==> src/rtl/approx_adder_error_monitor_pkg.sv <==
// Shared types and width helpers for the approximate-adder error monitor.
// Holds the FSM state enum, default parameters and accumulator widths.
package approx_chk_pkg;

  localparam int IN_W_DEF = 4;
  localparam int ET_DEF   = 14;

  typedef enum logic [1:0] {
    IDLE,
    SWEEP,
    DRAIN,
    DONE
  } state_e;

  // Exact sum of two in_w operands needs one carry bit.
  function automatic int out_w(input int in_w);
    return in_w + 1;
  endfunction

  // Vector counter / operand-pair width.
  function automatic int vec_w(input int in_w);
    return 2 * in_w;
  endfunction

  // err_count must hold N_VEC itself.
  function automatic int cnt_w(input int in_w);
    return 2 * in_w + 1;
  endfunction

  // sum_err must hold N_VEC * (2**out_w - 1).
  function automatic int sum_w(input int in_w, input int ow);
    return 2 * in_w + ow;
  endfunction

endpackage

==> src/rtl/approx_adder_error_monitor_if.sv <==
// Bus between the error monitor, its operator and the adder under test.
// master: monitor side (drives dut_in + results); slave: environment side.
interface approx_adder_error_monitor_if
  import approx_chk_pkg::*;
#(
  parameter int IN_W  = IN_W_DEF,
  parameter int OUT_W = out_w(IN_W),
  localparam int VW   = vec_w(IN_W),
  localparam int CW   = cnt_w(IN_W),
  localparam int SW   = sum_w(IN_W, OUT_W)
);

  logic             start;
  logic [VW-1:0]    dut_in;
  logic [OUT_W-1:0] dut_out;
  logic             busy;
  logic             done;
  logic             pass;
  logic [OUT_W-1:0] max_err;
  logic [VW-1:0]    worst_vec;
  logic [CW-1:0]    err_count;
  logic [SW-1:0]    sum_err;

  modport master (
    input  start,
    input  dut_out,
    output dut_in,
    output busy,
    output done,
    output pass,
    output max_err,
    output worst_vec,
    output err_count,
    output sum_err
  );

  modport slave (
    output start,
    output dut_out,
    input  dut_in,
    input  busy,
    input  done,
    input  pass,
    input  max_err,
    input  worst_vec,
    input  err_count,
    input  sum_err
  );

endinterface

==> src/rtl/approx_adder_error_monitor_abs_err_acc.sv <==
// Stage 2: |captured - exact| plus max/argmax, nonzero count and sum.
// Ports: clear_i zeroes all, valid_i qualifies a compare; max_nxt_o = next max.
module abs_err_acc
  import approx_chk_pkg::*;
#(
  parameter int IN_W  = IN_W_DEF,
  parameter int OUT_W = out_w(IN_W),
  localparam int VW   = vec_w(IN_W),
  localparam int CW   = cnt_w(IN_W),
  localparam int SW   = sum_w(IN_W, OUT_W)
) (
  input  logic             clk,
  input  logic             rst_n,
  input  logic             clear_i,
  input  logic             valid_i,
  input  logic [OUT_W-1:0] out_i,
  input  logic [OUT_W-1:0] exact_i,
  input  logic [VW-1:0]    vec_i,
  output logic [OUT_W-1:0] max_err_o,
  output logic [VW-1:0]    worst_vec_o,
  output logic [CW-1:0]    err_count_o,
  output logic [SW-1:0]    sum_err_o,
  output logic [OUT_W-1:0] max_nxt_o
);

  logic [OUT_W-1:0] err;
  logic [OUT_W-1:0] max_q, max_d;
  logic [VW-1:0]    worst_q, worst_d;
  logic [CW-1:0]    cnt_q, cnt_d;
  logic [SW-1:0]    sum_q, sum_d;

  assign err = (out_i >= exact_i) ? out_i - exact_i
                                  : exact_i - out_i;

  always_comb begin
    max_d   = max_q;
    worst_d = worst_q;
    cnt_d   = cnt_q;
    sum_d   = sum_q;
    if (clear_i) begin
      max_d   = '0;
      worst_d = '0;
      cnt_d   = '0;
      sum_d   = '0;
    end else if (valid_i) begin
      sum_d = sum_q + SW'(err);
      if (err != '0) cnt_d = cnt_q + CW'(1);
      // Strict compare: ties keep the earlier vector.
      if (err > max_q) begin
        max_d   = err;
        worst_d = vec_i;
      end
    end
  end

  always_ff @(posedge clk or negedge rst_n) begin
    if (!rst_n) begin
      max_q   <= '0;
      worst_q <= '0;
      cnt_q   <= '0;
      sum_q   <= '0;
    end else begin
      max_q   <= max_d;
      worst_q <= worst_d;
      cnt_q   <= cnt_d;
      sum_q   <= sum_d;
    end
  end

  assign max_err_o   = max_q;
  assign worst_vec_o = worst_q;
  assign err_count_o = cnt_q;
  assign sum_err_o   = sum_q;
  assign max_nxt_o   = max_d;

endmodule

==> src/rtl/approx_adder_error_monitor.sv <==
// Exhaustive sweep harness for a combinational approximate adder.
// Ports: clk, rst_n (async low), bus (master: start in, dut_in/results out).
module approx_adder_error_monitor
  import approx_chk_pkg::*;
#(
  parameter int IN_W  = IN_W_DEF,
  parameter int OUT_W = out_w(IN_W),
  parameter int ET    = ET_DEF,
  localparam int VW   = vec_w(IN_W),
  localparam int N_VEC = 2 ** VW
) (
  input logic clk,
  input logic rst_n,
  approx_adder_error_monitor_if.master bus
);

  localparam logic [VW-1:0] LAST = VW'(N_VEC - 1);

  state_e state_q, state_d;

  logic [VW-1:0]    v_q, v_d;
  logic             pass_q, pass_d;
  logic             clr;
  logic [OUT_W-1:0] exact;
  logic [OUT_W-1:0] max_nxt;

  logic             s1_vld_q;
  logic [OUT_W-1:0] s1_out_q;
  logic [OUT_W-1:0] s1_exact_q;
  logic [VW-1:0]    s1_vec_q;

  assign exact = OUT_W'(v_q[IN_W-1:0])
               + OUT_W'(v_q[VW-1:IN_W]);

  always_comb begin
    state_d = state_q;
    v_d     = v_q;
    pass_d  = pass_q;
    clr     = 1'b0;
    unique case (state_q)
      IDLE: begin
        if (bus.start) begin
          state_d = SWEEP;
          v_d     = '0;
          pass_d  = 1'b0;
          clr     = 1'b1;
        end
      end
      SWEEP: begin
        if (v_q == LAST) state_d = DRAIN;
        else             v_d     = v_q + VW'(1);
      end
      DRAIN: begin
        // Last compare lands this edge; judge on its result.
        state_d = DONE;
        pass_d  = (int'(max_nxt) <= ET);
      end
      DONE: state_d = IDLE;
      default: state_d = IDLE;
    endcase
  end

  always_ff @(posedge clk or negedge rst_n) begin
    if (!rst_n) begin
      state_q <= IDLE;
      v_q     <= '0;
      pass_q  <= 1'b0;
    end else begin
      state_q <= state_d;
      v_q     <= v_d;
      pass_q  <= pass_d;
    end
  end

  always_ff @(posedge clk or negedge rst_n) begin
    if (!rst_n) begin
      s1_vld_q   <= 1'b0;
      s1_out_q   <= '0;
      s1_exact_q <= '0;
      s1_vec_q   <= '0;
    end else begin
      s1_vld_q   <= (state_q == SWEEP);
      s1_out_q   <= bus.dut_out;
      s1_exact_q <= exact;
      s1_vec_q   <= v_q;
    end
  end

  abs_err_acc #(
    .IN_W  (IN_W),
    .OUT_W (OUT_W)
  ) u_acc (
    .clk         (clk),
    .rst_n       (rst_n),
    .clear_i     (clr),
    .valid_i     (s1_vld_q),
    .out_i       (s1_out_q),
    .exact_i     (s1_exact_q),
    .vec_i       (s1_vec_q),
    .max_err_o   (bus.max_err),
    .worst_vec_o (bus.worst_vec),
    .err_count_o (bus.err_count),
    .sum_err_o   (bus.sum_err),
    .max_nxt_o   (max_nxt)
  );

  assign bus.dut_in = v_q;
  assign bus.busy   = (state_q == SWEEP)
                   || (state_q == DRAIN);
  assign bus.done   = (state_q == DONE);
  assign bus.pass   = pass_q;

endmodule
==> src/flat_wrapper.sv <==
// flat-port wrapper written by rule: the top's interface ports become plain ports
module approx_adder_error_monitor_flat import approx_chk_pkg::*;
#(
  parameter int IN_W  = IN_W_DEF,
  parameter int OUT_W = out_w(IN_W),
  parameter int ET    = ET_DEF,
  localparam int VW   = vec_w(IN_W),
  localparam int N_VEC = 2 ** VW
)
  (clk, rst_n, bus_start, bus_dut_out, bus_dut_in, bus_busy, bus_done, bus_pass, bus_max_err, bus_worst_vec, bus_err_count, bus_sum_err);
  approx_adder_error_monitor_if #(.IN_W(IN_W), .OUT_W(OUT_W)) bus_i ();
  input logic clk;
  input logic rst_n;
  input wire logic [$bits(bus_i.start)-1:0] bus_start;
  input wire logic [$bits(bus_i.dut_out)-1:0] bus_dut_out;
  output wire logic [$bits(bus_i.dut_in)-1:0] bus_dut_in;
  output wire logic [$bits(bus_i.busy)-1:0] bus_busy;
  output wire logic [$bits(bus_i.done)-1:0] bus_done;
  output wire logic [$bits(bus_i.pass)-1:0] bus_pass;
  output wire logic [$bits(bus_i.max_err)-1:0] bus_max_err;
  output wire logic [$bits(bus_i.worst_vec)-1:0] bus_worst_vec;
  output wire logic [$bits(bus_i.err_count)-1:0] bus_err_count;
  output wire logic [$bits(bus_i.sum_err)-1:0] bus_sum_err;
  assign bus_i.start = bus_start;
  assign bus_i.dut_out = bus_dut_out;
  assign bus_dut_in = bus_i.dut_in;
  assign bus_busy = bus_i.busy;
  assign bus_done = bus_i.done;
  assign bus_pass = bus_i.pass;
  assign bus_max_err = bus_i.max_err;
  assign bus_worst_vec = bus_i.worst_vec;
  assign bus_err_count = bus_i.err_count;
  assign bus_sum_err = bus_i.sum_err;
  approx_adder_error_monitor #(.IN_W(IN_W), .OUT_W(OUT_W), .ET(ET)) u_core (.clk(clk), .rst_n(rst_n), .bus(bus_i));
endmodule
==> config.mk <==
export PLATFORM = asap7
export DESIGN_NAME = approx_adder_error_monitor_flat
export DESIGN_NICKNAME = d
export VERILOG_FILES = /design/src/rtl/approx_adder_error_monitor_pkg.sv /design/src/rtl/approx_adder_error_monitor_if.sv /design/src/rtl/approx_adder_error_monitor_abs_err_acc.sv /design/src/rtl/approx_adder_error_monitor.sv /design/src/flat_wrapper.sv
export SDC_FILE = /design/constraint.sdc
export NUM_CORES = 1
export LEC_CHECK = 0
export BUFFER_PORTS_ARGS = -buffer_cell BUFx3_ASAP7_75t_R
export CAP_MARGIN = 20
export CORE_MARGIN = 1
export CORE_UTILIZATION = 63
export CORNER = BC
export DETAILED_ROUTE_END_ITERATION = 10
export PLACE_DENSITY = 0.88
export SLEW_MARGIN = 30
export SYNTH_ARGS = -nofsm -noshare
export SYNTH_HDL_FRONTEND = slang
export SYNTH_SLANG_ARGS = --single-unit
export TNS_END_PERCENT = 10
==> constraint.sdc <==
# times in ps, capacitances in fF
create_clock -name clk -period 760 [get_ports clk]
set_clock_uncertainty 10 [all_clocks]
set_input_delay 76 -clock clk [delete_from_list [all_inputs] [get_ports clk]]
set_output_delay 76 -clock clk [all_outputs]
set_load 1 [all_outputs]
==> results by stage, run 1 <==
Critical path:
- The largest stage delay on the critical path is ~54 ps.
- The worst setup path category is reg2reg.
- The maximum fanout along the worst path is 5.
- The critical path goes through INVx1, OR2x4, FAx1, OA211x2, AOI21x1, INVx3, MAJx2, MAJx2, INVx1, FAx1, FAx1, INVx1, OR3x1, XNOR2x2, AND2x2.
- The number of buffers and inverters on the critical path is 4.
- The launching element type of the critical path is a flop.
- The cell with the biggest individual delay on the critical path is DFFASRHQNx1_ASAP7_75t_R.
- The worst setup path is captured at a flop.
- The critical path's top delay family is adder cells.
- The endpoint arrival time on the critical path is ~420 ps.
- The data required time at the worst endpoint is 783 ps.

Power:
- The total chip power is 0.5097 mW.
- IR analysis of the VDD net gives a maximum drop of 2.469 mV.
- The total leakage power is 33.58 nW.
- For this design the ratio of total power to cell area is 8244 nW/µm².

STA:
- Setup repair after global routing left no endpoint under its margin.
- The post-route worst setup slack is about 360 ps.
- The hold violation total from the final report was 0.
- The normalized max-slew margin is 0.4058.
- Adding up every negative setup slack in the final design gives 0 ps.
- The number of endpoints failing setup at the final stage is 0.
- The final number of max-transition violations is 0.
- The clock period minus worst slack is ~400 ps.
- Dividing the final minimum period by the clock period gives 0.5212.
- Derived from the worst setup path, the maximum achievable clock frequency is about 2500 MHz.
- The transition time at the pin with the least slew margin is between 150 and 200 ps.

Synth:
- The commonest cells after synthesis are 70 x INVx1_ASAP7_75t_R, 65 x DFFASRHQNx1_ASAP7_75t_R, 28 x NAND2x1_ASAP7_75t_R.
- Yosys instantiated no cell more often than INVx1_ASAP7_75t_R.
- For this run, the number of Yosys warnings is 1.
- The library cell with the largest summed area after synthesis is DFFASRHQNx1_ASAP7_75t_R.
- The share of synthesized flip-flops with an asynchronous set or reset is 1.000.
- The area share of the largest cell type after synthesis is 0.4751.
- The synthesized instance count is roughly 360.
- The most common flop cell mapped by yosys is DFFASRHQNx1_ASAP7_75t_R.
- Synthesis inferred between 60 and 70 register bits.
- The post-synthesis cell type count is 42.
- The cell area after synthesis is approximately 52 µm².
- After synthesis, the mean cell area works out to approximately 0.15 µm².
- The share of the Yosys chip area taken by registers is 0.4751.
- By area the synthesized netlist is led by DFFASRHQNx1_ASAP7_75t_R 48%, INVx1_ASAP7_75t_R 5.9%, NAND2x1_ASAP7_75t_R 4.7%, OA211x2_ASAP7_75t_R 3.8%, AND2x2_ASAP7_75t_R 3.2%.

Clocking:
- The CTS tree is done.
- The H-tree generated during clock tree synthesis spans 3 levels.
- The clock net in this run drives a total of between 60 and 70 sinks.
- The post-CTS setup buffer count is 0.
- The latest clock arrival within the worst-skew pair is between 40 and 50 ps.
- The number of hold buffers added after CTS was 0.
- The count of instances resized after the clock tree is built is 0.
- The clock tree root driver cell is BUFx2_ASAP7_75t_R.
- The number of CTS-inserted buffers is 9.
- The post-CTS clock slew at the launch and capture registers of the worst setup and hold paths is 25 ps.
- The buffer levels on the longest clock path is 2.

Die:
- The initial utilization of the core area, before any placement, comes to 0.6454.
- The floorplan step set the die height to approximately 11 µm.
- The die covers roughly 120 µm².
- Pin placement for this block handled between 50 and 60 I/O pins.
- The floorplan step set the die width to roughly 11 µm.
- The standard-cell row count is 33.
- The standard cell core area is about 80 µm².

Route:
- In the routed layout, each cell is associated on average with a via count of 6.496.
- The total length of routed wires is between 800 and 900 µm.
- The M3 wire length is 459 µm.
- The average wire length per cell after detail routing is between 1.5 and 2 µm.
- The final route contains about 3500 vias.
- The M2 routed wirelength after detailed routing is approximately 290 µm.
- The pre-antenna-repair detailed-routing pass consisted of 4 iterations.
- The first routing iteration left 99 violations.
- The routed wire length on M4 is ~100 µm.
- After detailed routing, the number of remaining DRC violations is 0.
- In this run the remaining antenna-violating nets after routing total 0.

Placement:
- The worst slack after detailed placement is 370.2 ps.
- The last weighted congestion value of the routability-driven placer is about 0.58.
- The count of port buffers added during placement is 53.
- After legalization and detailed placement, the total HPWL measured 671.2 µm.

Cells and area:
- The synthesis-to-layout area growth is 19.20%.
- The repair_antennas step left the layout with diodes totalling 0.
- Fill cells in the final layout number between 300 and 400.
- Of the cells placed in the final design, the portion with a size suffix greater than 1 is 0.3319.
- The number of nets in the layout is roughly 490.

Global routing:
- The global-route wire length before repair is ~1.5 mm.
- Entering global routing, the biggest net connects 66 pins.
- For this run the aggregate overflow at the end of global routing stands at 0.
- The via count of the first global-routing pass is about 3400.
- The overall track demand over capacity in global routing is 0.09305.

Run status:
- The flow ran to the end, and the final reports show no timing, DRC or antenna violations.

Flow run:
- The number of violations of the max-capacitance limit is 0.

Min path:
- The type of the tightest min-delay check is in2reg.
area by class of cell:
type | instances | area [µm²] | share of cell area
tie | 65 | 2.843 | 0.04599
clock inverter | 3 | 0.2479 | 0.004009
multi-input combinational | 206 | 23.02 | 0.3724
timing repair buffer | 53 | 4.636 | 0.07500
tap | 66 | 1.925 | 0.03113
inverter | 71 | 3.135 | 0.05071
sequential | 65 | 24.64 | 0.3986
clock buffer | 13 | 1.371 | 0.02217
stage by stage:
stage | hold slack [ps] | instances | util | instance area, µm²
floorplan | 28.98 | 419 | - | 54.66
global placement | 30.37 | 526 | 0.7492 | 60.20
detailed placement | 31.54 | 526 | 0.7492 | 60.20
CTS | 14.48 | 542 | 0.7694 | 61.82
global route | 12.46 | 542 | 0.7694 | 61.82
finish | 15.52 | 542 | 0.7694 | 61.82
placed cells by master, fill, tap and decap left out, drive strengths merged, types with 4 or more instances in the layout:
cell type / Yosys / layout
AO21: 17 / 17
NAND2: 28 / 28
OA31: 4 / 4
INV: 71 / 74
MAJ: 5 / 5
TIEHI: 1 / 65
NOR2: 9 / 9
XNOR2: 10 / 10
OA21: 14 / 14
OR3: 13 / 13
XOR2: 7 / 7
BUF: 12 / 66
OR2: 7 / 7
FA: 8 / 8
AO32: 4 / 4
DFFASRHQN: 65 / 65
OA211: 17 / 17
AND2: 19 / 19
OAI21: 7 / 7
OR4: 6 / 6
AND3: 15 / 15
routing by layer:
layer	share of wire	global-route usage	up-vias
M7	0	0	-
M6	0	0	0
M5	0.034	0.03174	0
M4	0.12	0.02760	37
M3	0.52	0.1950	247
M2	0.33	0.2016	1935
M1	-	-	1302
sequential cells by signal, summed over array words and instances, names as in the netlist:
| register | flops |
|---|---|
| u_core.u_acc.worst_vec_o | 8 |
| u_core.u_acc.sum_err_o | 13 |
| u_core.bus.dut_in | 8 |
| u_core.s1_exact_q | 5 |
| u_core.s1_vec_q | 8 |
| u_core.s1_vld_q | 1 |
| u_core.state_q | 2 |
| u_core.bus.pass | 1 |
| u_core.u_acc.err_count_o | 9 |
| u_core.s1_out_q | 5 |
| u_core.u_acc.max_err_o | 5 |
logic make-up after synthesis:
logic type               after synthesis  share of synthesized area
AND/OR/NAND/NOR                      103                     0.1819
buffers and inverters                 83                    0.08012
AO/OA/AOI/OAI                         73                     0.1650
flip-flops                            65                     0.4751
XOR/XNOR                              17                    0.05285
adder cells (fa/ha/maj)               13                    0.04414
other                                  1                  0.0008434
power breakdown:
part / switching (mW) / total, mW / internal (mW)
Sequential: 0.0327 / 0.192 / 0.159
Combinational: 0.0950 / 0.227 / 0.132
Clock: 0.0477 / 0.0910 / 0.0433
Total: 0.175 / 0.510 / 0.334
worst paths after layout:
| kind | cells after the start | start | end | slack (ps) |
|---|---|---|---|---|
| min in group asynchronous | 1 | rst_n | u_core.s1_exact_q[0] | 30 |
| hold / removal | 1 | bus_dut_out[1] | u_core.s1_out_q[1] | 16 |
| hold reg to reg | 1 | u_core.bus.dut_in[7] | u_core.bus.dut_in[7] | 32 |
| setup / recovery | 15 | u_core.s1_exact_q[0] | u_core.u_acc.sum_err_o[6] | 364 |
| setup reg to reg | 15 | u_core.s1_exact_q[0] | u_core.u_acc.sum_err_o[6] | 364 |
| max in group asynchronous | 1 | rst_n | u_core.u_acc.err_count_o[1] | 655 |
(Power assumes the default switching activity.)
==> inputs of run 2 (changes only) <==
--- a/config.mk
+++ b/config.mk
@@ -5,13 +5,14 @@
 export SDC_FILE = /design/constraint.sdc
 export NUM_CORES = 1
 export LEC_CHECK = 0
+export ABC_AREA = 1
 export BUFFER_PORTS_ARGS = -buffer_cell BUFx3_ASAP7_75t_R
 export CAP_MARGIN = 20
 export CORE_MARGIN = 1
-export CORE_UTILIZATION = 63
+export CORE_UTILIZATION = 53
 export CORNER = BC
 export DETAILED_ROUTE_END_ITERATION = 10
-export PLACE_DENSITY = 0.88
+export PLACE_DENSITY = 0.79
 export SLEW_MARGIN = 30
 export SYNTH_ARGS = -nofsm -noshare
 export SYNTH_HDL_FRONTEND = slang
==> constraint.sdc (replaced) <==
# times in ps, capacitances in fF
create_clock -name clk -period 320 [get_ports clk]
set_clock_uncertainty 10 [all_clocks]
set_input_delay 32 -clock clk [delete_from_list [all_inputs] [get_ports clk]]
set_output_delay 32 -clock clk [all_outputs]
set_load 1 [all_outputs]
==> run 2 against run 1 <==
  * The flow now finishes with violations (setup timing)
  * Critical path depth is 1 lower
  * Clock power is 120% higher
  * Clock-buffer cell count is 2 lower
  * Critical path type unchanged
  * Synthesized cell count is 17% higher
  * Setup slack worse by 370 ps
  * Flip-flop and latch count stayed put
  * Wire length is 12% higher
  * Critical endpoint unchanged
  * Sequential share of layout area is 5.9 points lower
==> results by stage, run 2 <==
Run status:
- The run finished, with violations left.
- The final reports fail on setup timing.

Die:
- The floorplan die height is roughly 12 µm.
- The standard-cell row count is 38.
- The chip width is between 10 and 15 µm.
- The floorplan step defined a die boundary enclosing around 150 µm².
- The starting density of the core is 0.5394.
- The standard cell core area is between 100 and 150 µm².
- The top-level I/O count is 54.

Placement:
- Once placement finished, the instance area stood at a little under 70 µm².
- Detailed placement finished with a half-perimeter wire length of approximately 800 µm.
- Prior to clock tree synthesis, the placed netlist has a worst setup slack of -4.342 ps.
- Buffers placed on the I/O ports in this run total 53.
- The last weighted congestion value of the routability-driven placer is between 0.5 and 0.6.
- After detailed placement, the design holds a cell count of about 640.

Synth:
- The sequential area share after synthesis is 0.4317.
- The commonest cells after synthesis are 95 x INVx1_ASAP7_75t_R, 65 x DFFASRHQNx1_ASAP7_75t_R, 42 x NOR2x1_ASAP7_75t_R.
- After synthesis, the cell types taking the most area are DFFASRHQNx1_ASAP7_75t_R 43%, INVx1_ASAP7_75t_R 7.3%, NOR2x1_ASAP7_75t_R 6.4%, AOI21x1_ASAP7_75t_R 4.9%, OAI21x1_ASAP7_75t_R 4.9%.
- The post-synthesis cell type count is 30.
- The most common flop cell mapped by yosys is DFFASRHQNx1_ASAP7_75t_R.
- The synthesized instance count is around 420.
- The share of synthesized flip-flops with an asynchronous set or reset is 1.000.
- The average cell area after synthesis is around 0.14 µm².
- The flip-flop and latch count after synthesis is 65.
- The area share of the largest cell type after synthesis is 0.4317.
- Yosys instantiated no cell more often than INVx1_ASAP7_75t_R.
- The cell area after synthesis is approximately 57 µm².
- The yosys synthesis warning count is 1.
- DFFASRHQNx1_ASAP7_75t_R takes more of the synthesized area than any other cell.

Route:
- The total length of routed wires is approximately 990 µm.
- The detailed router finished its first iteration with 77 violations.
- The number of nets with antenna violations after routing is 0.
- The post-detailed-route DRC marker count is 0.
- Dividing the detail-routed wire length by the instance count gives 1.472 µm.
- The number of vias per cell is about 5.8.
- The via count is just under 4000.
- The detailed-routing iteration count for the pre-antenna-repair pass is 3.

STA:
- Setup repair after global routing could not meet its margin everywhere.
- Dividing the final minimum period by the clock period gives 1.021.
- The clock period minus worst slack is between 300 and 400 ps.
- The worst pin sits at a relative slew slack of 0.4274.
- The post-route worst setup slack is -6.809 ps.
- The hold violation total from the final report was 0.
- The number of endpoints failing setup at the final stage is 8.
- Timing would allow up to 3060 MHz.
- The final number of max-transition violations was 0.
- Hold timing on the final database bottoms out at a slack of roughly 3.8 ps.
- For the pin with the worst max-slew slack, the measured transition is between 150 and 200 ps.

Clocking:
- The clock tree root driver cell is BUFx2_ASAP7_75t_R.
- The number of CTS-inserted buffers is 9.
- The number of sinks on the clock net is 65.
- The post-CTS clock slew at the launch and capture registers of the worst setup and hold paths is ~25 ps.
- The CTS tree is done.
- The H-tree level count is 3.
- The latest clock arrival within the worst-skew pair is roughly 47 ps.
- The clock passes through at most 2 buffers.

Cells and area:
- The number of nets in the layout is ~600.
- 0 antenna diodes ended up in the layout.
- The area growth from synthesis to layout is 27.28%.
- The most common cell after layout, fill and taps aside is INVx1_ASAP7_75t_R.
- The final instance area is 72.65 µm².
- In the layout the commonest cells are 93 x INVx1_ASAP7_75t_R, 82 x BUFx3_ASAP7_75t_R, 65 x DFFASRHQNx1_ASAP7_75t_R, 65 x TIEHIx1_ASAP7_75t_R, 41 x NOR2x1_ASAP7_75t_R.
- The area used by multi-input combinational logic is between 20 and 30 µm².
- Summing all flip-flop and latch instances after layout gives between 20 and 25 µm².
- The ratio of cells with drive above 1 in the final layout is 0.3171.
- The number of standard cells in the layout, taps in and fillers out is around 670.
- The register with the most flip-flops in the layout has 13 of them.
- The count of fill cells added during filler insertion is around 550.
- The final cell utilization of the core is 0.6866.

Global routing:
- The global-route wire length before repair is 1.691 mm.
- The total overflow left after global routing is 0.
- The via count of the first global-routing pass is 3834.
- The overall track demand over capacity in global routing is 0.08394.
- Entering global routing, the biggest net connects 66 pins.

Min path:
- The type of the tightest min-delay check is in2reg.
- Along the worst hold path, the cell count comes to 4.

Critical path:
- For the worst setup path, the data arrival time is approximately 350 ps.
- The setup path with the least slack is of type reg2reg.
- Data on the critical path is required at its endpoint by 343 ps.
- The kind of capture point of the worst setup path is a flop.
- The number of cells on the worst reg-to-reg path is 14.
- The maximum fanout along the worst path is 4.
- The launching element type of the critical path is a flop.

Flow run:
- The number of violations of the max-capacitance limit is 0.

Power:
- The worst-case IR drop observed on VDD is between 6 and 7 mV.
- The total leakage power is approximately 40 nW.
- The total power divided by cell area is between 15000 and 20000 nW/µm².
[run 2: worst paths after layout]
path / startpoint / to / slack [ps]
min in group asynchronous: rst_n / u_core.u_acc.sum_err_o[2] / 4
worst max-delay path: u_core.s1_out_q[1] / u_core.u_acc.sum_err_o[6] / -7
worst min register to register: u_core.bus.dut_in[7] / u_core.s1_vec_q[7] / 32
max in group asynchronous: rst_n / u_core.s1_out_q[1] / 237
worst max register to register: u_core.s1_out_q[1] / u_core.u_acc.sum_err_o[6] / -7
worst min-delay path: bus_start / u_core.state_q[0] / 4
[run 2: report_power, final]
part | internal [mW] | leakage, nW | switching, mW
registers | 0.361 | 7.52 | 0.0537
clock network | 0.0829 | 1.10 | 0.121
logic | 0.288 | 31.1 | 0.303
total | 0.732 | 39.7 | 0.477
[run 2: metal layers]
layer	wire length [µm]	share of wire	global-route usage
M3	520	0.53	0.1827
M7	0	0	0
M2	350	0.35	0.1793
M4	94	0.095	0.02500
M6	0	0	0
M5	24	0.024	0.02205
[run 2: critical path: stages, from the launching register on]
cell	delay [ps]
DFFASRHQNx1_ASAP7_75t_R	58
INVx2_ASAP7_75t_R	18
NAND2x1_ASAP7_75t_R	10
OAI21x1_ASAP7_75t_R	15
INVx2_ASAP7_75t_R	8
AOI21x1_ASAP7_75t_R	22
NOR3x1_ASAP7_75t_R	21
NOR2x1_ASAP7_75t_R	18
NOR2x1_ASAP7_75t_R	15
AOI21x1_ASAP7_75t_R	17
FAx1_ASAP7_75t_R	19
FAx1_ASAP7_75t_R	24
AND3x1_ASAP7_75t_R	23
OA21x2_ASAP7_75t_R	17
OA21x2_ASAP7_75t_R	15
[run 2: repair_timing]
action                                  CTS  global route
endpoints found under the setup margin    6            18
hold buffers                             17             1
gates resized for setup                   1             5
hold endpoints to repair                 15             3
pin swaps                                 5             3
setup buffers                             3             0
[run 2: layout make-up]
type | count | share of cell area
sequential | 65 | 0.3392
timing repair buffer | 105 | 0.1268
multi-input combinational | 244 | 0.3807
clock buffer | 11 | 0.01465
tie | 65 | 0.03913
tap | 76 | 0.03050
inverter | 101 | 0.06301
clock inverter | 5 | 0.006020
[run 2: cells by family (layout without fill, tap and decap cells)]
kind of cell	Yosys count	after routing	share of synthesized area
fa+ha+maj	11	11	0.03550
flops	65	65	0.4317
simple gates	125	125	0.2163
compound gates	90	90	0.1775
other cells	1	65	0.0007663
xor+xnor	18	18	0.05057
buf+inv	107	222	0.08761
[run 2: through the flow]
stage | total power [mW] | TNS [ps]
3_5_place_dp | 1.006 | -5.023
4_1_cts | 1.210 | -22.74
2_1_floorplan | 0.8363 | -26.69
5_1_grt | 1.254 | -158.2
3_3_place_gp | 0.9960 | -0.5785
6_report | 1.209 | -34.32
